Note: the PDK is modified. The flow below ran on IHP SG13G2 with a modified .lib file, in which the cells' delays, pin capacitances and power were randomly rescaled. The results are therefore not those of the original IHP SG13G2. The other PDK files (.lef, .gds, wire RC) are unchanged.

<file path="src/rtl/vga_timing_pkg.sv">
// Shared 640x480@60Hz timing constants, coordinate type and visibility helper
// for the raster timing generator and the colour generator.
package vga_timing_pkg;

  localparam int unsigned H_VIS  = 640;
  localparam int unsigned H_FP   = 16;
  localparam int unsigned H_SYNC = 96;
  localparam int unsigned H_BP   = 48;
  localparam int unsigned H_TOT  = H_VIS + H_FP + H_SYNC + H_BP;

  localparam int unsigned V_VIS  = 480;
  localparam int unsigned V_FP   = 10;
  localparam int unsigned V_SYNC = 2;
  localparam int unsigned V_BP   = 33;
  localparam int unsigned V_TOT  = V_VIS + V_FP + V_SYNC + V_BP;

  typedef logic [9:0] coord_t;

  function automatic logic is_visible(coord_t x, coord_t y,
                                      int unsigned h_vis = H_VIS,
                                      int unsigned v_vis = V_VIS);
    return (32'(x) < h_vis) && (32'(y) < v_vis);
  endfunction

endpackage

</file>
<file path="src/rtl/vga_timing_gen_if.sv">
// Raster timing bundle: driven by the timing generator, consumed by the
// colour generator and the VGA DAC pins.
interface vga_timing_gen_if;
  import vga_timing_pkg::*;

  logic   hsync;
  logic   vsync;
  logic   blank_n;
  logic   sync_n;
  logic   vga_clk;
  logic   pix_en;
  coord_t x;
  coord_t y;
  logic   frame_start;

  modport master (
    output hsync, vsync, blank_n, sync_n, vga_clk, pix_en, x, y, frame_start
  );

  modport slave (
    input hsync, vsync, blank_n, sync_n, vga_clk, pix_en, x, y, frame_start
  );

endinterface

</file>
<file path="src/rtl/pixel_tick_gen.sv">
// Divides the system clock by CLK_DIV into a one-clock pixel strobe and a
// registered 50% duty pixel clock for the DAC.
module pixel_tick_gen #(
  parameter int unsigned CLK_DIV = 2
) (
  input  logic clk,
  input  logic reset,
  output logic pix_en,
  output logic vga_clk
);

  localparam int unsigned CntW = (CLK_DIV > 2) ? $clog2(CLK_DIV) : 1;
  localparam logic [CntW-1:0] Last = CntW'(CLK_DIV - 1);
  localparam logic [CntW-1:0] Half = CntW'(CLK_DIV / 2);

  logic [CntW-1:0] div_q, div_d;
  logic            pix_en_q;
  logic            vga_clk_q;

  always_comb begin
    div_d = (div_q == Last) ? '0 : div_q + CntW'(1);
  end

  // Strobe and clock are decoded from the next count so they line up with div_q.
  always_ff @(posedge clk or posedge reset) begin
    if (reset) begin
      div_q     <= '0;
      pix_en_q  <= 1'b0;
      vga_clk_q <= 1'b0;
    end else begin
      div_q     <= div_d;
      pix_en_q  <= (div_d == Last);
      vga_clk_q <= (div_d >= Half);
    end
  end

  assign pix_en  = pix_en_q;
  assign vga_clk = vga_clk_q;

endmodule

</file>
<file path="src/rtl/vga_timing_gen.sv">
// VGA raster timing: pixel/line counters with registered sync, blank and
// frame-start decode, all aligned with the presented x/y.
module vga_timing_gen
  import vga_timing_pkg::*;
#(
  parameter int unsigned CLK_DIV = 2,
  parameter int unsigned H_VIS   = vga_timing_pkg::H_VIS,
  parameter int unsigned H_FP    = vga_timing_pkg::H_FP,
  parameter int unsigned H_SYNC  = vga_timing_pkg::H_SYNC,
  parameter int unsigned H_BP    = vga_timing_pkg::H_BP,
  parameter int unsigned V_VIS   = vga_timing_pkg::V_VIS,
  parameter int unsigned V_FP    = vga_timing_pkg::V_FP,
  parameter int unsigned V_SYNC  = vga_timing_pkg::V_SYNC,
  parameter int unsigned V_BP    = vga_timing_pkg::V_BP
) (
  input  logic              clk,
  input  logic              reset,
  vga_timing_gen_if.master  vga
);

  localparam int unsigned HTot = H_VIS + H_FP + H_SYNC + H_BP;
  localparam int unsigned VTot = V_VIS + V_FP + V_SYNC + V_BP;

  localparam coord_t HLast   = coord_t'(HTot - 1);
  localparam coord_t VLast   = coord_t'(VTot - 1);
  localparam coord_t HsStart = coord_t'(H_VIS + H_FP);
  localparam coord_t HsEnd   = coord_t'(H_VIS + H_FP + H_SYNC);
  localparam coord_t VsStart = coord_t'(V_VIS + V_FP);
  localparam coord_t VsEnd   = coord_t'(V_VIS + V_FP + V_SYNC);

  logic   pix_en;
  logic   vga_clk;
  coord_t x_q, x_d;
  coord_t y_q, y_d;
  logic   frame_start_q, frame_start_d;
  logic   hsync_q, vsync_q, blank_n_q;

  pixel_tick_gen #(
    .CLK_DIV(CLK_DIV)
  ) u_tick (
    .clk    (clk),
    .reset  (reset),
    .pix_en (pix_en),
    .vga_clk(vga_clk)
  );

  always_comb begin
    x_d           = x_q;
    y_d           = y_q;
    frame_start_d = 1'b0;
    if (pix_en) begin
      if (x_q == HLast) begin
        x_d = '0;
        if (y_q == VLast) begin
          y_d           = '0;
          frame_start_d = 1'b1;
        end else begin
          y_d = y_q + coord_t'(1);
        end
      end else begin
        x_d = x_q + coord_t'(1);
      end
    end
  end

  // Decode from next-state so sync/blank never lag the counters.
  always_ff @(posedge clk or posedge reset) begin
    if (reset) begin
      x_q           <= '0;
      y_q           <= '0;
      frame_start_q <= 1'b0;
      hsync_q       <= 1'b1;
      vsync_q       <= 1'b1;
      blank_n_q     <= 1'b0;
    end else begin
      x_q           <= x_d;
      y_q           <= y_d;
      frame_start_q <= frame_start_d;
      hsync_q       <= !((x_d >= HsStart) && (x_d < HsEnd));
      vsync_q       <= !((y_d >= VsStart) && (y_d < VsEnd));
      blank_n_q     <= is_visible(x_d, y_d, H_VIS, V_VIS);
    end
  end

  assign vga.x           = x_q;
  assign vga.y           = y_q;
  assign vga.frame_start = frame_start_q;
  assign vga.hsync       = hsync_q;
  assign vga.vsync       = vsync_q;
  assign vga.blank_n     = blank_n_q;
  assign vga.sync_n      = 1'b0;
  assign vga.pix_en      = pix_en;
  assign vga.vga_clk     = vga_clk;

endmodule

</file>
<file path="src/flat_wrapper.sv">
// flat-port wrapper written by rule: the top's interface ports become plain ports
module vga_timing_gen_flat import vga_timing_pkg::*;
#(
  parameter int unsigned CLK_DIV = 2,
  parameter int unsigned H_VIS   = vga_timing_pkg::H_VIS,
  parameter int unsigned H_FP    = vga_timing_pkg::H_FP,
  parameter int unsigned H_SYNC  = vga_timing_pkg::H_SYNC,
  parameter int unsigned H_BP    = vga_timing_pkg::H_BP,
  parameter int unsigned V_VIS   = vga_timing_pkg::V_VIS,
  parameter int unsigned V_FP    = vga_timing_pkg::V_FP,
  parameter int unsigned V_SYNC  = vga_timing_pkg::V_SYNC,
  parameter int unsigned V_BP    = vga_timing_pkg::V_BP
)
  (clk, reset, vga_hsync, vga_vsync, vga_blank_n, vga_sync_n, vga_vga_clk, vga_pix_en, vga_x, vga_y, vga_frame_start);
  vga_timing_gen_if vga_i ();
  input  logic clk;
  input  logic reset;
  output wire logic [$bits(vga_i.hsync)-1:0] vga_hsync;
  output wire logic [$bits(vga_i.vsync)-1:0] vga_vsync;
  output wire logic [$bits(vga_i.blank_n)-1:0] vga_blank_n;
  output wire logic [$bits(vga_i.sync_n)-1:0] vga_sync_n;
  output wire logic [$bits(vga_i.vga_clk)-1:0] vga_vga_clk;
  output wire logic [$bits(vga_i.pix_en)-1:0] vga_pix_en;
  output wire logic [$bits(vga_i.x)-1:0] vga_x;
  output wire logic [$bits(vga_i.y)-1:0] vga_y;
  output wire logic [$bits(vga_i.frame_start)-1:0] vga_frame_start;
  assign vga_hsync = vga_i.hsync;
  assign vga_vsync = vga_i.vsync;
  assign vga_blank_n = vga_i.blank_n;
  assign vga_sync_n = vga_i.sync_n;
  assign vga_vga_clk = vga_i.vga_clk;
  assign vga_pix_en = vga_i.pix_en;
  assign vga_x = vga_i.x;
  assign vga_y = vga_i.y;
  assign vga_frame_start = vga_i.frame_start;
  vga_timing_gen #(.CLK_DIV(CLK_DIV), .H_VIS(H_VIS), .H_FP(H_FP), .H_SYNC(H_SYNC), .H_BP(H_BP), .V_VIS(V_VIS), .V_FP(V_FP), .V_SYNC(V_SYNC), .V_BP(V_BP)) u_core (.clk(clk), .reset(reset), .vga(vga_i));
endmodule
</file>
<file path="config.mk">
export PLATFORM = ihp-sg13g2
export DESIGN_NAME = vga_timing_gen_flat
export DESIGN_NICKNAME = d
export VERILOG_FILES = /design/src/rtl/vga_timing_pkg.sv /design/src/rtl/vga_timing_gen_if.sv /design/src/rtl/pixel_tick_gen.sv /design/src/rtl/vga_timing_gen.sv /design/src/flat_wrapper.sv
export SDC_FILE = /design/constraint.sdc
export NUM_CORES = 1
export LEC_CHECK = 0
export BUFFER_PORTS_ARGS = -buffer_cell sg13g2_buf_2
export CAP_MARGIN = 40
export CELL_PAD_IN_SITES_DETAIL_PLACEMENT = 0
export CELL_PAD_IN_SITES_GLOBAL_PLACEMENT = 1
export CORE_MARGIN = 20
export CORE_UTILIZATION = 23
export CTS_BUF_LIST = sg13g2_buf_2 sg13g2_buf_4 sg13g2_buf_8
export CTS_CLUSTER_SIZE = 8
export DETAILED_ROUTE_END_ITERATION = 6
export GPL_TIMING_DRIVEN = 0
export HOLD_SLACK_MARGIN = 0.1
export LIB_FILES = /design/modified/sg13g2_stdcell_typ_1p20V_25C.lib
export PLACE_DENSITY_LB_ADDON = 0.1
export SYNTH_ARGS = -nofsm -noshare
export SYNTH_HDL_FRONTEND = slang
export SYNTH_HIERARCHICAL = 1
export SYNTH_SLANG_ARGS = --single-unit
</file>
<file path="constraint.sdc">
create_clock -name clk -period 1.8 [get_ports clk]
set_input_delay 0.27 -clock clk [delete_from_list [all_inputs] [get_ports clk]]
set_output_delay 0.27 -clock clk [all_outputs]
set_load 0.02 [all_outputs]
</file>
<file path="ihp-sg13g2_excerpts/config.mk">
# Excerpt of ihp-sg13g2/config.mk
# A value set with ?= is a default, which the design's own settings replace.
export DONT_USE_CELLS += \
sg13g2_lgcp_1 \
sg13g2_sighold \
sg13g2_slgcp_1 \
sg13g2_dfrbp_2
export IO_PLACER_V ?= Metal2
export IO_PLACER_H ?= Metal3
export CORE_MARGIN ?= 17.5
export PLACE_DENSITY ?= 0.65
export MIN_ROUTING_LAYER    ?= Metal2
export MAX_ROUTING_LAYER    ?= Metal5
</file>
<file path="ihp-sg13g2_excerpts/tech.lef">
# Excerpt of ihp-sg13g2/lef/sg13g2_tech.lef
LAYER Metal1
  TYPE ROUTING ;
  DIRECTION HORIZONTAL ;
  PITCH 0.42 ;
  WIDTH 0.16 ;
END Metal1
LAYER Metal2
  TYPE ROUTING ;
  DIRECTION VERTICAL ;
  PITCH 0.48 ;
  WIDTH 0.20 ;
END Metal2
LAYER Metal3
  TYPE ROUTING ;
  DIRECTION HORIZONTAL ;
  PITCH 0.42 ;
  WIDTH 0.20 ;
END Metal3
LAYER Metal4
  TYPE ROUTING ;
  DIRECTION VERTICAL ;
  PITCH 0.48 ;
  WIDTH 0.20 ;
END Metal4
LAYER Metal5
  TYPE ROUTING ;
  DIRECTION HORIZONTAL ;
  PITCH 0.42 ;
  WIDTH 0.20 ;
END Metal5
# Excerpt of ihp-sg13g2/lef/sg13g2_stdcell.lef
SITE CoreSite
  CLASS CORE ;
  SIZE 0.48 BY 3.78 ;
END CoreSite
</file>
<file path="ihp-sg13g2_excerpts/setRC.tcl">
# Excerpt of ihp-sg13g2/setRC.tcl
# Resistance in kohm and capacitance in pF, per um of wire. Final timing uses extracted values instead.
set_layer_rc -layer Metal2 -resistance 2.53519E-03 -capacitance 1.69121E-04
set_layer_rc -layer Metal3 -resistance 1.54329E-03 -capacitance 1.82832E-04
set_layer_rc -layer Metal4 -resistance 6.31424E-04 -capacitance 1.66454E-04
set_layer_rc -layer Metal5 -resistance 6.84051E-04 -capacitance 8.57431E-05
set_wire_rc -signal -resistance 2.07259E-03 -capacitance 1.73072E-04
set_wire_rc -clock -resistance 2.48603E-03 -capacitance 1.44812E-04
</file>
<file path="ihp-sg13g2_excerpts/modified/cells.lib">
/* modified .lib: these are not the original PDK's values */
/* An excerpt, not the whole library; the values are the modified ones that the flow read. Cells:
   for some kinds of gate, the type with the most total area after synthesis of run 1. Some cells of
   the worst setup path after synthesis of run 1 are included. Some of that path's arcs have their
   delay table, with only the index points near the path's slews and loads. The other tables are
   samples, cut to their first index points. Other cells, attributes and tables are omitted. */
/* /design/modified/sg13g2_stdcell_typ_1p20V_25C.lib (modified) */
library (sg13g2_stdcell_typ_1p20V_25C) {
  delay_model : table_lookup;
  capacitive_load_unit (1,pf);
  leakage_power_unit : "1pW";
  time_unit : "1ns";
  voltage_unit : "1V";
  nom_voltage : 1.2;
  power_lut_template (POWER_7x7ds1) {
    variable_1 : input_transition_time;
    variable_2 : total_output_net_capacitance;
  }
  lu_table_template (TIMING_DELAY_7x7ds1) {
    variable_1 : input_net_transition;
    variable_2 : total_output_net_capacitance;
  }
  power_lut_template (passive_POWER_7x1ds1) {
    variable_1 : input_transition_time;
  }
  cell (sg13g2_a21o_1) {
    area : 12.7008;
    cell_leakage_power : 131.386;
    pin (X) {
      direction : "output";
      function : "((A1*A2)+B1)";
      timing () {
        related_pin : "A1";
        timing_sense : positive_unate;
        timing_type : combinational;
        cell_rise (TIMING_DELAY_7x7ds1) {
          index_1 ("0.0186, 0.0966, 0.174");
          index_2 ("0.001, 0.0234, 0.039");
          values ( \
            "0.105807, 0.198413, 0.25607", \
            "0.152802, 0.245571, 0.303201", \
            "0.186108, 0.280348, 0.338022" \
          );
        }
      }
    }
    pin (A1) {
      direction : "input";
      capacitance : 0.00279911;
    }
    pin (A2) {
      direction : "input";
      capacitance : 0.00289156;
    }
    pin (B1) {
      direction : "input";
      capacitance : 0.00271058;
    }
  }
  cell (sg13g2_and4_1) {
    area : 14.5152;
    cell_leakage_power : 72.9163;
    pin (X) {
      direction : "output";
      function : "(A*B*C*D)";
      timing () {
        related_pin : "C";
        timing_sense : positive_unate;
        timing_type : combinational;
        cell_rise (TIMING_DELAY_7x7ds1) {
          index_1 ("0.3294, 0.6408");
          index_2 ("0.001, 0.0234");
          values ( \
            "0.28539, 0.399543", \
            "0.351256, 0.472562" \
          );
        }
      }
    }
    pin (A) {
      direction : "input";
      capacitance : 0.00220389;
    }
    pin (B) {
      direction : "input";
      capacitance : 0.00232108;
    }
    pin (C) {
      direction : "input";
      capacitance : 0.00231681;
    }
    pin (D) {
      direction : "input";
      capacitance : 0.00232421;
    }
  }
  cell (sg13g2_buf_1) {
    area : 7.2576;
    cell_leakage_power : 108.111;
    pin (X) {
      direction : "output";
      function : "A";
      timing () {
        related_pin : "A";
        timing_sense : positive_unate;
        timing_type : combinational;
        cell_rise (TIMING_DELAY_7x7ds1) {
          index_1 ("0.0186, 0.0966, 0.174");
          index_2 ("0.001, 0.0234, 0.039");
          values ( \
            "0.0596411, 0.138378, 0.190669", \
            "0.0995692, 0.179074, 0.23145", \
            "0.124546, 0.204935, 0.257212" \
          );
        }
      }
    }
    pin (A) {
      direction : "input";
      capacitance : 0.00201442;
    }
  }
  cell (sg13g2_dfrbpq_1) {
    area : 48.9888;
    cell_leakage_power : 306.31;
    pin (Q) {
      direction : "output";
      function : "IQ";
      timing () {
        related_pin : "CLK";
        timing_sense : non_unate;
        timing_type : rising_edge;
        cell_rise (TIMING_DELAY_7x7ds1) {
          index_1 ("0.0186, 0.0966, 0.174");
          index_2 ("0.039, 0.0648");
          values ( \
            "0.235736, 0.2997", \
            "0.269789, 0.333435", \
            "0.292517, 0.356153" \
          );
        }
      }
    }
    pin (CLK) {
      direction : "input";
      capacitance : 0.00279738;
      internal_power () {
        rise_power (passive_POWER_7x1ds1) {
          index_1 ("0.0186, 0.0966, 0.174");
          values ( \
            "0.0226459, 0.021854, 0.0219081" \
          );
        }
      }
    }
    pin (D) {
      direction : "input";
      capacitance : 0.00143382;
    }
    pin (RESET_B) {
      direction : "input";
      capacitance : 0.00513753;
    }
    ff (IQ,IQN) {
      clear : "RESET_B'";
      clocked_on : "CLK";
      next_state : "D";
    }
  }
  cell (sg13g2_inv_1) {
    area : 5.4432;
    cell_leakage_power : 57.9629;
    pin (Y) {
      direction : "output";
      function : "!(A)";
      timing () {
        related_pin : "A";
        timing_sense : negative_unate;
        timing_type : combinational;
        cell_rise (TIMING_DELAY_7x7ds1) {
          index_1 ("0.0186, 0.0966");
          index_2 ("0.001, 0.0234, 0.039");
          values ( \
            "0.0220042, 0.0908397, 0.137107", \
            "0.0426217, 0.136296, 0.184406" \
          );
        }
      }
    }
    pin (A) {
      direction : "input";
      capacitance : 0.00321154;
    }
  }
  cell (sg13g2_mux2_1) {
    area : 18.144;
    cell_leakage_power : 226.632;
    pin (X) {
      direction : "output";
      function : "(!S*A0)+(S*A1)";
      timing () {
        related_pin : "A0";
        timing_sense : positive_unate;
        timing_type : combinational;
        cell_rise (TIMING_DELAY_7x7ds1) {
          index_1 ("0.0186, 0.0966");
          index_2 ("0.001, 0.0234");
          values ( \
            "0.068431, 0.1296", \
            "0.0991918, 0.160649" \
          );
        }
      }
    }
    pin (A0) {
      direction : "input";
      capacitance : 0.00358691;
    }
    pin (A1) {
      direction : "input";
      capacitance : 0.00372115;
    }
    pin (S) {
      direction : "input";
      capacitance : 0.0065149;
    }
  }
  cell (sg13g2_nand3_1) {
    area : 9.072;
    cell_leakage_power : 42.7206;
    pin (Y) {
      direction : "output";
      function : "!(A*B*C)";
      internal_power () {
        related_pin : "C";
        rise_power (POWER_7x7ds1) {
          index_1 ("0.0186, 0.0966");
          index_2 ("0.001, 0.0234, 0.039");
          values ( \
            "0.00321315, 0.00322943, 0.00317531", \
            "0.00292309, 0.00308367, 0.00307574" \
          );
        }
      }
    }
    pin (A) {
      direction : "input";
      capacitance : 0.0037149;
    }
    pin (B) {
      direction : "input";
      capacitance : 0.00388224;
    }
    pin (C) {
      direction : "input";
      capacitance : 0.00384313;
    }
  }
  cell (sg13g2_nand4_1) {
    area : 10.8864;
    pin (Y) {
      direction : "output";
      function : "!(A*B*C*D)";
      timing () {
        related_pin : "C";
        timing_sense : negative_unate;
        timing_type : combinational;
        cell_fall (TIMING_DELAY_7x7ds1) {
          index_1 ("0.0966, 0.174, 0.3294");
          index_2 ("0.0234, 0.039");
          values ( \
            "0.215327, 0.30752", \
            "0.234878, 0.327591", \
            "0.269993, 0.365667" \
          );
        }
      }
    }
    pin (A) {
      direction : "input";
      capacitance : 0.00370363;
    }
    pin (B) {
      direction : "input";
      capacitance : 0.00388334;
    }
    pin (C) {
      direction : "input";
      capacitance : 0.0039075;
    }
    pin (D) {
      direction : "input";
      capacitance : 0.00386915;
    }
  }
  cell (sg13g2_nor2_1) {
    area : 7.2576;
    cell_leakage_power : 47.2664;
    pin (Y) {
      direction : "output";
      function : "!(A+B)";
    }
    pin (A) {
      direction : "input";
      capacitance : 0.00352719;
    }
    pin (B) {
      direction : "input";
      capacitance : 0.00338611;
    }
  }
  cell (sg13g2_nor4_2) {
    area : 21.7728;
    pin (Y) {
      direction : "output";
      function : "!(A+B+C+D)";
      timing () {
        related_pin : "A";
        timing_sense : negative_unate;
        timing_type : combinational;
        cell_rise (TIMING_DELAY_7x7ds1) {
          index_1 ("0.174, 0.3294");
          index_2 ("0.001, 0.0468");
          values ( \
            "0.179377, 0.505035", \
            "0.205846, 0.54519" \
          );
        }
      }
      timing () {
        related_pin : "B";
        timing_sense : negative_unate;
        timing_type : combinational;
        cell_fall (TIMING_DELAY_7x7ds1) {
          index_1 ("0.0186, 0.0966");
          index_2 ("0.001, 0.0468");
          values ( \
            "0.0333181, 0.0973832", \
            "0.0704961, 0.152901" \
          );
        }
      }
      timing () {
        related_pin : "C";
        timing_sense : negative_unate;
        timing_type : combinational;
        cell_rise (TIMING_DELAY_7x7ds1) {
          index_1 ("0.0186, 0.0966");
          index_2 ("0.001, 0.0468, 0.078");
          values ( \
            "0.107043, 0.428812, 0.644609", \
            "0.134743, 0.459376, 0.675826" \
          );
        }
      }
    }
    pin (A) {
      direction : "input";
      capacitance : 0.0066803;
    }
    pin (B) {
      direction : "input";
      capacitance : 0.00663191;
    }
    pin (C) {
      direction : "input";
      capacitance : 0.00657959;
    }
    pin (D) {
      direction : "input";
      capacitance : 0.00641941;
    }
  }
  cell (sg13g2_o21ai_1) {
    area : 9.072;
    cell_leakage_power : 113.976;
    pin (Y) {
      direction : "output";
      function : "!((A1+A2)*B1)";
      timing () {
        related_pin : "A1";
        timing_sense : negative_unate;
        timing_type : combinational;
        cell_rise (TIMING_DELAY_7x7ds1) {
          index_1 ("0.0186, 0.0966, 0.174");
          index_2 ("0.001, 0.0234");
          values ( \
            "0.0588205, 0.196792", \
            "0.0839065, 0.225308", \
            "0.100218, 0.249713" \
          );
        }
      }
    }
    pin (A1) {
      direction : "input";
      capacitance : 0.00438302;
    }
    pin (A2) {
      direction : "input";
      capacitance : 0.00434278;
    }
    pin (B1) {
      direction : "input";
      capacitance : 0.00417252;
    }
  }
  cell (sg13g2_or2_1) {
    area : 9.072;
    cell_leakage_power : 72.3838;
    pin (X) {
      direction : "output";
      function : "(A+B)";
      timing () {
        related_pin : "A";
        timing_sense : positive_unate;
        timing_type : combinational;
        cell_rise (TIMING_DELAY_7x7ds1) {
          index_1 ("0.0186, 0.0966");
          index_2 ("0.001, 0.0234");
          values ( \
            "0.0586214, 0.127235", \
            "0.0972716, 0.166429" \
          );
        }
      }
    }
    pin (A) {
      direction : "input";
      capacitance : 0.00212313;
    }
    pin (B) {
      direction : "input";
      capacitance : 0.00197552;
    }
  }
  cell (sg13g2_tielo) {
    area : 7.2576;
    cell_leakage_power : 60.1619;
    pin (L_LO) {
      direction : "output";
      function : "0";
    }
  }
  cell (sg13g2_xnor2_1) {
    area : 14.5152;
    cell_leakage_power : 188.924;
    pin (Y) {
      direction : "output";
      function : "!(A^B)";
      timing () {
        related_pin : "A";
        timing_sense : non_unate;
        timing_type : combinational;
        cell_rise (TIMING_DELAY_7x7ds1) {
          index_1 ("0.0186, 0.0966, 0.174");
          index_2 ("0.001, 0.0234, 0.039");
          values ( \
            "0.0489565, 0.167773, 0.248712", \
            "0.073744, 0.196725, 0.277991", \
            "0.0891425, 0.22173, 0.303699" \
          );
        }
      }
      internal_power () {
        related_pin : "B";
        rise_power (POWER_7x7ds1) {
          index_1 ("0.0186, 0.0966");
          index_2 ("0.001, 0.0234");
          values ( \
            "0.0122502, 0.0121993", \
            "0.0117309, 0.0119737" \
          );
        }
      }
    }
    pin (A) {
      direction : "input";
      capacitance : 0.00674615;
    }
    pin (B) {
      direction : "input";
      capacitance : 0.00610597;
    }
  }
}
</file>
(results with the modified .lib)
# ---- Word-level counts from Yosys, hierarchy flattened
# Cells that the tools add are included.
dict set report totals {
  latchBits 0
  out_inout_bits 27
  ram_bits 0
  romBits 0
  mem_count 0
  ff_bits 26
}
dict set report classes {
  mux 9
  shift 0
  div 0
  add_sub_neg 3
  n_mul 0
  reduce_logical 5
  n_eq_ne 2
  n_bitwise 0
  magnitude_cmp 7
}
# operator n
set op_table {}
lappend op_table {{10-bit 2-to-1 mux} 5}
lappend op_table {{10-bit by 1-bit adder with 10-bit output (second input constant)} 2}
lappend op_table {{10-bit == test (second input constant)} 2}
lappend op_table {{10-bit < comparator (second input constant)} 2}
lappend op_table {{10-bit by 9-bit < comparator with 1-bit output (second input constant)} 2}
lappend op_table {{10-bit >= comparator (second input constant)} 1}
lappend op_table {{10-bit by 9-bit >= comparator with 1-bit output (second input constant)} 1}
lappend op_table {{1-bit 2-to-1 mux} 4}
lappend op_table {{1-bit logical AND} 3}
lappend op_table {{1-bit zero test} 2}
lappend op_table {{1-bit adder (second input constant)} 1}
lappend op_table {{1-bit >= comparator (second input constant)} 1}

# ---- Logic depth before layout (Yosys ltp)
# Gate-level depths: netlist of run 1.
dict set report logic_depth {
  word_depth 7
  ltp_mapped 7
  depth_no_buf 5
}

# ---- Cells and area by module
# The synthesis of run 1 kept the hierarchy.
# module area_per_inst_um2 cells_per_inst seq_area_each_um2 n_inst
set by_module_without_submodules {}
lappend by_module_without_submodules {vga_timing_gen 2242.6 127 1175.7 1}
lappend by_module_without_submodules {pixel_tick_gen 70.8 4 49.0 1}

# ---- Least setup slack after synthesis of run 1
# OpenSTA, ideal clock, no wires.
dict set report synth_path {
  kind {register to register}
  startpoint {reg u_core.u_tick.pix_en_q (netlist: u_core/u_tick/pix_en)}
  endpoint {reg u_core.vsync_q (netlist: u_core/vga.vsync)}
  arrival_ns 1.491
  path_buffers 0
  t_required_ns 1.676
  setup_slack_ns 0.185
  setup_ns 0.124
  stages_incl_launch_ff 6
  cell_sequence {dfrbpq_1 nand4_1 nor4_2 and4_1 nor4_2 nor4_2}
}
dict set report synth_via {
  elab_chain_len 4
  elab_cells_between_ends 5
  cone_classes {2 x order compare; 1 x mux; 2 x reduce/logical}
}
# element line
set synth_lines {}
lappend synth_lines {{from (decl)} pixel_tick_gen.sv:17} ;# logic pix_en_q;
lappend synth_lines {{from (signal assigned)} pixel_tick_gen.sv:32} ;# pix_en_q <= (div_d == Last);
lappend synth_lines {{10-bit 2-to-1 mux (*)} vga_timing_gen.sv:51} ;# if (pix_en) begin
lappend synth_lines {{net u_core.y_d[9]} vga_timing_gen.sv:34} ;# coord_t y_q, y_d;
lappend synth_lines {{10-bit by 9-bit >= comparator with 1-bit output / 10-bit by 9-bit < comparator with 1-bit output (equally long branches)} vga_timing_gen.sv:80} ;# vsync_q <= !((y_d >= VsStart) && (y_d < VsEnd));
lappend synth_lines {{1-bit logical AND (*)} vga_timing_gen.sv:80}
lappend synth_lines {{1-bit zero test (*)} vga_timing_gen.sv:80}
lappend synth_lines {{to (signal assigned)} vga_timing_gen.sv:80}
lappend synth_lines {{to (decl)} vga_timing_gen.sv:36} ;# logic hsync_q, vsync_q, blank_n_q;
# The timed path passes the listed nets; every way through them passes the cells marked *.

# ---- Final worst setup path of run 1
dict set report layout_path {
  startpoint {reg u_core.x_q[8] (netlist: u_core/vga.x[8])}
  endpoint {reg u_core.blank_n_q (netlist: u_core/vga.blank_n)}
}
dict set report layout_via {
  elab_chain_len 5
  elab_cells_between_ends 9
  cone_classes {1 x add/sub; 2 x order compare; 1 x eq/ne; 4 x mux; 1 x reduce/logical}
}
# element line
set layout_lines {}
lappend layout_lines {{from (decl)} vga_timing_gen.sv:33} ;# coord_t x_q, x_d;
lappend layout_lines {{from (signal assigned)} vga_timing_gen.sv:69} ;# x_q <= '0;
lappend layout_lines {{from (signal assigned)} vga_timing_gen.sv:76} ;# x_q <= x_d;
lappend layout_lines {{10-bit == test} vga_timing_gen.sv:52} ;# if (x_q == HLast) begin
lappend layout_lines {{10-bit 2-to-1 mux} vga_timing_gen.sv:52}
lappend layout_lines {{10-bit 2-to-1 mux} vga_timing_gen.sv:51}
lappend layout_lines {{net u_core.y_d[9]} vga_timing_gen.sv:34}
lappend layout_lines {{10-bit by 9-bit < comparator with 1-bit output} vga_timing_pkg.sv:22} ;# return (32'(x) < h_vis) && (32'(y) < v_vis);
lappend layout_lines {{1-bit logical AND} vga_timing_pkg.sv:22}
lappend layout_lines {{to (signal assigned)} vga_timing_gen.sv:81} ;# blank_n_q <= is_visible(x_d, y_d, H_VIS, V_VIS);
lappend layout_lines {{to (decl)} vga_timing_gen.sv:36}
# The timed path passes the listed nets, and every way through them passes these cells.

# ---- The excerpt's cells in the synthesized netlist of run 1
# lib_cell n area_um2
set synth_cells_by_type {}
lappend synth_cells_by_type {dfrbpq_1 25 1224.7}
lappend synth_cells_by_type {xnor2_1 10 145.2}
lappend synth_cells_by_type {nand3_1 9 81.6}
lappend synth_cells_by_type {nor2_1 11 79.8}
lappend synth_cells_by_type {nor4_2 3 65.3}
lappend synth_cells_by_type {inv_1 9 49.0}
lappend synth_cells_by_type {o21ai_1 5 45.4}
lappend synth_cells_by_type {buf_1 6 43.5}
lappend synth_cells_by_type {a21o_1 3 38.1}
lappend synth_cells_by_type {or2_1 4 36.3}
lappend synth_cells_by_type {nand4_1 3 32.7}
lappend synth_cells_by_type {and4_1 2 29.0}
lappend synth_cells_by_type {mux2_1 1 18.1}
lappend synth_cells_by_type {tielo 1 7.3}
lappend synth_cells_by_type {{other types (18)} 39 417.3}
lappend synth_cells_by_type {total 131 2313.4}

# ---- Slew, load and delay along the worst setup path after synthesis of run 1
# OpenSTA, ideal clock, no wires.
dict set report synth_path_start {
  kind {register to register}
  launch_clk_at_ns 0.0000
}
# lib_cell pins edges input_slew_ns load_pF cell_delay_ns
set synth_arcs {}
lappend synth_arcs {dfrbpq_1 CLK->Q rise->rise 0.0000 0.0473 0.2483}
lappend synth_arcs {nand4_1 C->Y rise->fall 0.1771 0.0262 0.2521}
lappend synth_arcs {nor4_2 A->Y fall->rise 0.2376 0.0372 0.4522}
lappend synth_arcs {and4_1 C->X rise->rise 0.4333 0.0066 0.3366}
lappend synth_arcs {nor4_2 B->Y rise->fall 0.0772 0.0108 0.0780}
lappend synth_arcs {nor4_2 C->Y fall->rise 0.0564 0.0014 0.1235}
dict set report synth_capture {
  arrival_ns 1.4906
  t_required_ns 1.6757
  setup_slack_ns 0.1851
}

(results with the modified .lib)
==> results.py, run 1 <==
metrics = {
    "placement": {
        "dp_cells": 164,
        "hpwl_um": 3370,
        "routabilityCongestion": 0.501,
        "place_area_um2": 2600,
        "place_ws_ps": 19.6,
        "io_buffers": 27,
    },
    "sta": {
        "hold_slack_ps": 226,
        "setup_viol_count_final": 0,
        "tightest_slew_ps": 348,
        "slew_headroom": 0.861,
        "timing.fmax_ghz": 0.623,
        "min_period_over_period": 0.891,
        "clock_skew_ps": 6.76,
        "layout_setup_ws_ps": 196,
        "drv_slew": 0,
        "finalHoldViolations": 0,
        "drv_fanout": 0,
        "rsz0062_at_grt": "false",
        "period_needed_ps": 1600,
    },
    "layout": {
        "nNetsFinal": 177,
        "area_growth_pct": 17.7,
        "fin_area_um2": 2720,
        "diodes": 0,
        "nFillCells": 654,
        "layout-drive-gt1-share": 0.256,
        "final_cell_count_no_fill": 176,
    },
    "clocking": {
        "cts_hold_buf": 0,
        "path_clk_slew_ps": 60,
        "h-tree-depth": 2,
        "clk_latency_ps": 240,
        "cts_made_buffers": 5,
        "cts_tree": "done",
        "cts_buffer_depth": 2,
        "clockRootBuffer": "buf_4",
        "cts.sink_count": 25,
    },
    "setup_path": {
        "path_class": "reg2reg",
        "rr_endpoint": "u_core/vga.blank_n",
        "r2r-start": "u_core/vga.x[8]",
        "reg2reg_depth": 7,
        "crit_path_end": "u_core/vga.blank_n",
        "cp_cell_sequence": "buf_1 > nand3_1 > nor4_2 > buf_2 > and4_1 > nor4_2 > a221oi_1",
        "startpoint": "u_core/vga.x[8]",
        "worstPathRequired_ps": 1900,
        "crit_path_end_kind": "register",
        "cp_max_fo": 8,
        "critPathBufInv": 2,
        "crit_family": "simple AND/OR/NAND/NOR gates",
        "critPathMaxStageDelay_ps": 250,
        "crit_top_cell": "nor4_2",
        "path_depth": 7,
        "reg2reg_slack_ps": 200,
        "startpoint_type": "register",
        "cpMaxStageDelayCell": "and4_1",
        "arrival_ps": 1700,
    },
    "global_route": {
        "grt.overflow.total": 0,
        "grt_pass1_vias": 1070,
        "grt_max_degree": 9,
        "grt_use_total": 0.0316,
        "grt_pass1_wl_um": 6830,
        "antenna_found_initial": 0,
    },
    "outcome": {
        "outcome": "completed",
    },
    "logic_synthesis": {
        "syn_nets": 133,
        "syn_inst": 131,
        "yosysSeqAreaShare": 0.529,
        "yosys_warnings": 5,
        "synth_area_um2": 2310,
        "ys.flop_type": "dfrbpq_1",
        "syn_avg_cell_area_um2": 17.7,
        "synth-seq-cells": 25,
        "synth.distinct_cells": 32,
    },
    "floorplan": {
        "ios": 29,
        "core_um2": 9430,
        "fp.dieW_um": 140,
        "start_util": 0.245,
        "die_y_um": 140,
        "row_count": 25,
        "dieArea_um2": 19700,
        "tap-cell-count": 0,
    },
    "routing": {
        "wl_metal3_um": 2160,
        "drt_iter0_markers": 27,
        "ant_nets": 0,
        "wl_per_cell_um": 25.2,
        "firstDrtPassIters": 4,
        "wl_metal4_um": 12,
        "vias": 1010,
        "drc": 0,
        "routed_wirelength_um": 4440,
        "post_drt_via_cell_ratio": 5.74,
        "drt-metal2-wl_um": 2260,
    },
    "flow_run": {
        "maxCapViolCount": 0,
    },
    "power_and_ir_drop": {
        "p_leak_nw": 435,
        "powerDensity_nw_per_um2": 663,
        "peakVddDrop_uv": 4660,
    },
    "worst_hold_path": {
        "holdCritPathClass": "in2async",
    },
}
[kinds of logic after synthesis]
| logic type | share of synthesized area |
|---|---|
| compound gates | 0.0588 |
| mux | 0.00784 |
| buf+inv | 0.0525 |
| flops | 0.529 |
| other cells | 0.00314 |
| xor+xnor | 0.0941 |
| simple gates | 0.254 |
[sequential cells by signal, indices dropped and copies added (netlist names)]
signal                  cells
u_core/vga.frame_start      1
u_core/vga.y               10
u_core/vga.x               10
u_core/u_tick/pix_en        1
u_core/vga.blank_n          1
u_core/vga.hsync            1
u_core/vga.vsync            1
[placed cells by master, fill, tap and decap left out, types with 5 or more instances in the layout]
| cell type | instances |
|---|---|
| buf_2 | 29 |
| nand3_1 | 9 |
| buf_1 | 14 |
| buf_4 | 6 |
| inv_1 | 12 |
| dfrbpq_1 | 25 |
| o21ai_1 | 5 |
| xor2_1 | 5 |
| nor2_1 | 11 |
| xnor2_1 | 10 |
| nand2_1 | 11 |
[layer usage]
layer   GRT usage  vias up  part of all wire
Metal2     0.0701      460              0.51
Metal5          0        -                 0
Metal3     0.0576        5              0.49
Metal1          -      545                 -
Metal4          0        0            0.0027
[synthesized netlist by cell type (3+ instances only)]
| cell | n | area share |
|---|---|---|
| a21o_1 | 3 | 0.016 |
| buf_1 | 6 | 0.019 |
| dfrbpq_1 | 25 | 0.53 |
| inv_1 | 9 | 0.021 |
| nand2_1 | 11 | 0.035 |
| nand3_1 | 9 | 0.035 |
| nand4_1 | 3 | 0.014 |
| nor2_1 | 11 | 0.035 |
| nor4_2 | 3 | 0.028 |
| o21ai_1 | 5 | 0.020 |
| or2_1 | 4 | 0.016 |
| xnor2_1 | 10 | 0.063 |
| xor2_1 | 5 | 0.031 |
[worst register-to-register path, delay by kind of cell, from the launching register on]
kind,cells,stage delay (ps)
simple gates,4,720
buf+inv,2,440
flops,1,180
compound gates,1,130
[layout make-up]
class,instances,area (um2),area share
clock buffers,5,72.6,0.0266
clock inverters,3,16.3,0.00600
tie cells,1,7.26,0.00266
inverters,11,63.5,0.0233
plain buffers,7,58.1,0.0213
flip-flops and latches,25,1220,0.450
repair buffers,37,321,0.118
multi-input cells,87,960,0.352
[timing repair]
item | CTS | global route
setup buffers | 0 | 4
pin swaps | 1 | 1
endpoints found under the setup margin | 1 | 2
resized for setup | 0 | 1
[power breakdown]
part	internal (mW)	switching, mW	total [mW]
registers	1.50	0	1.50
logic	0.00359	0.00937	0.0130
clock network	0.158	0.130	0.288
total	1.66	0.139	1.80
[worst min-delay path by stage]
stage,startpoint,depth (start not counted),endpoint
2_1_floorplan,u_core/vga.x[2],1,u_core/vga.x[2]
3_3_place_gp,u_core/vga.x[2],1,u_core/vga.x[2]
3_5_place_dp,u_core/vga.x[2],1,u_core/vga.x[2]
4_1_cts,reset,2,u_core/u_tick/pix_en
5_1_grt,reset,2,u_core/u_tick/pix_en
6_report,reset,2,u_core/u_tick/pix_en
[per-stage QoR]
stage                     utilization  TNS, ps  total power [mW]
after global placement          0.271     -157              1.54
after detailed placement        0.276        0              1.54
final                           0.289        0              1.80
after global routing            0.289        0              1.83
after CTS                       0.285        0              1.81
after floorplan                     -        0              1.54
(Power assumes the default switching activity.)
==> run 2: changes to the inputs <==
- CELL_PAD_IN_SITES_DETAIL_PLACEMENT: 0 -> not set
- CELL_PAD_IN_SITES_GLOBAL_PLACEMENT: 1 -> not set
- PLACE_DENSITY_LB_ADDON: 0.1 -> not set
(results with the modified .lib)
==> run 2 against run 1 <==
  * Register-to-register slack got worse by 40 ps
  * Maximum frequency fell by 2.2%
  * Hold slack improved by 1.2 ps
  * Critical path depth increased by 1
  * Final area about the same
  * Sequential share of layout area is essentially flat
  * Wire length down 6.4%
  * Worst setup slack worse by 37 ps
  * Power fell by 0.26%
  * Core utilization barely moved
  * Clock skew about the same
  * Clock power shrank 2%
  * Critical path type unchanged
  * Critical endpoint is now u_core/vga.vsync
==> results.py, run 2 (same netlist as run 1, synthesis figures left out) <==
metrics = {
    "outcome": {
        "outcome": "completed",
    },
    "setup_path": {
        "crit_path_end_kind": "register",
        "worstPathRequired_ps": 1920,
        "path_class": "reg2reg",
        "reg2reg_slack_ps": 160,
        "reg2reg_depth": 8,
        "cp_max_fo": 8,
        "startpoint_type": "register",
        "rr_endpoint": "u_core/vga.vsync",
        "startpoint": "u_core/vga.x[6]",
        "r2r-start": "u_core/vga.x[6]",
        "arrival_ps": 1760,
    },
    "routing": {
        "drc": 0,
        "post_drt_via_cell_ratio": 5.61,
        "drt_iter0_markers": 98,
        "ant_nets": 0,
        "wl_per_cell_um": 23.6,
        "firstDrtPassIters": 4,
        "routed_wirelength_um": 4150,
        "vias": 987,
    },
    "layout": {
        "nNetsFinal": 177,
        "post-route-util": 0.288,
        "fin_area_um2": 2720,
        "final_cell_count_no_fill": 176,
        "layout-drive-gt1-share": 0.250,
        "diodes": 0,
        "area_growth_pct": 17.6,
        "mostFrequentLayoutCell": "buf_2",
        "final_cell_mix": "28 x buf_2, 25 x dfrbpq_1, 15 x buf_1, 12 x inv_1",
    },
    "power_and_ir_drop": {
        "p_leak_nw": 435,
        "peakVddDrop_uv": 3900,
        "powerDensity_nw_per_um2": 661,
    },
    "sta": {
        "fin_setup_tns_ps": 0,
        "rsz0062_at_grt": "false",
        "clock_skew_ps": 6.30,
        "tightest_slew_ps": 330,
        "slew_headroom": 0.868,
        "drv_slew": 0,
        "period_needed_ps": 1640,
        "setup_viol_count_final": 0,
        "hold_slack_ps": 227,
        "drv_fanout": 0,
        "min_period_over_period": 0.912,
        "finalHoldViolations": 0,
        "timing.fmax_ghz": 0.609,
    },
    "clocking": {
        "cts_hold_buf": 0,
        "cts.sink_count": 25,
        "path_clk_slew_ps": 60,
        "cts_made_buffers": 5,
        "clockRootBuffer": "buf_4",
        "clk_latency_ps": 240,
        "cts_buffer_depth": 2,
        "cts_setup_buffers": 0,
        "postCtsResizedCells": 0,
        "h-tree-depth": 2,
        "cts_tree": "done",
    },
    "global_route": {
        "grt_use_total": 0.0300,
        "grt_pass1_vias": 1018,
        "grt_max_degree": 9,
        "grt_pass1_wl_um": 6380,
        "grt.overflow.total": 0,
        "antenna_found_initial": 0,
    },
    "floorplan": {
        "die_y_um": 140,
        "ios": 29,
        "core_um2": 9430,
        "fp.dieW_um": 140,
        "start_util": 0.245,
        "row_count": 25,
        "tap-cell-count": 0,
        "dieArea_um2": 19700,
    },
    "placement": {
        "place_area_um2": 2600,
        "hpwl_um": 3220,
        "io_buffers": 27,
        "dp_cells": 164,
        "routabilityCongestion": 0.511,
    },
    "flow_run": {
        "maxCapViolCount": 0,
    },
    "worst_hold_path": {
        "holdCritPathClass": "in2async",
    },
}
[run 2: cell types whose count changed in the layout (fill, tap and decap cells not counted)]
cell   before  now
buf_2      29   28
buf_1      14   15
[run 2: how the worst max path moves through the flow]
| stage | end | slack (ps) | cells past startpoint |
|---|---|---|---|
| final | u_core/vga.vsync | 160 | 8 |
| after CTS | u_core/vga.vsync | 10 | 6 |
| after floorplan | u_core/vga.vsync | 190 | 5 |
| after detailed placement | u_core/vga.vsync | 40 | 6 |
| after global placement | u_core/vga.vsync | -3 | 5 |
| after global routing | u_core/vga.blank_n | 30 | 8 |
[run 2: final cells by class]
type	instances	area [um2]
Clock buffer	5	72.6
Buffer	7	58.1
Inverter	11	63.5
Sequential cell	25	1220
Timing Repair Buffer	37	319
Clock inverter	3	16.3
Tie cell	1	7.26
Fill cell	650	6710
Multi-Input combinational cell	87	960
[run 2: per-stage QoR]
stage                     power, mW  worst slack (ps)
final                          1.80               159
after global placement         1.54             -3.43
after CTS                      1.81              11.2
after detailed placement       1.54              36.4
after global routing           1.83              27.8
after floorplan                1.54               185
[run 2: critical path, cell delays in order, from the launching register on]
cell and delay [ps]:
dfrbpq_1 170, buf_4 110, or2_1 110, buf_1 130, nor4_2 240, buf_1 270
and4_1 280, nor4_2 80, nor4_2 130
[run 2: power by group]
group	internal, mW	switching [mW]	total (mW)
Sequential	1.50	0	1.50
Clock	0.158	0.124	0.282
Combinational	0.00360	0.00909	0.0127
[run 2: per-layer routing]
layer,GRT usage,routed length (um)
Metal2,0.0723,2110
Metal4,0,35
Metal5,0,0
Metal3,0.0502,2010
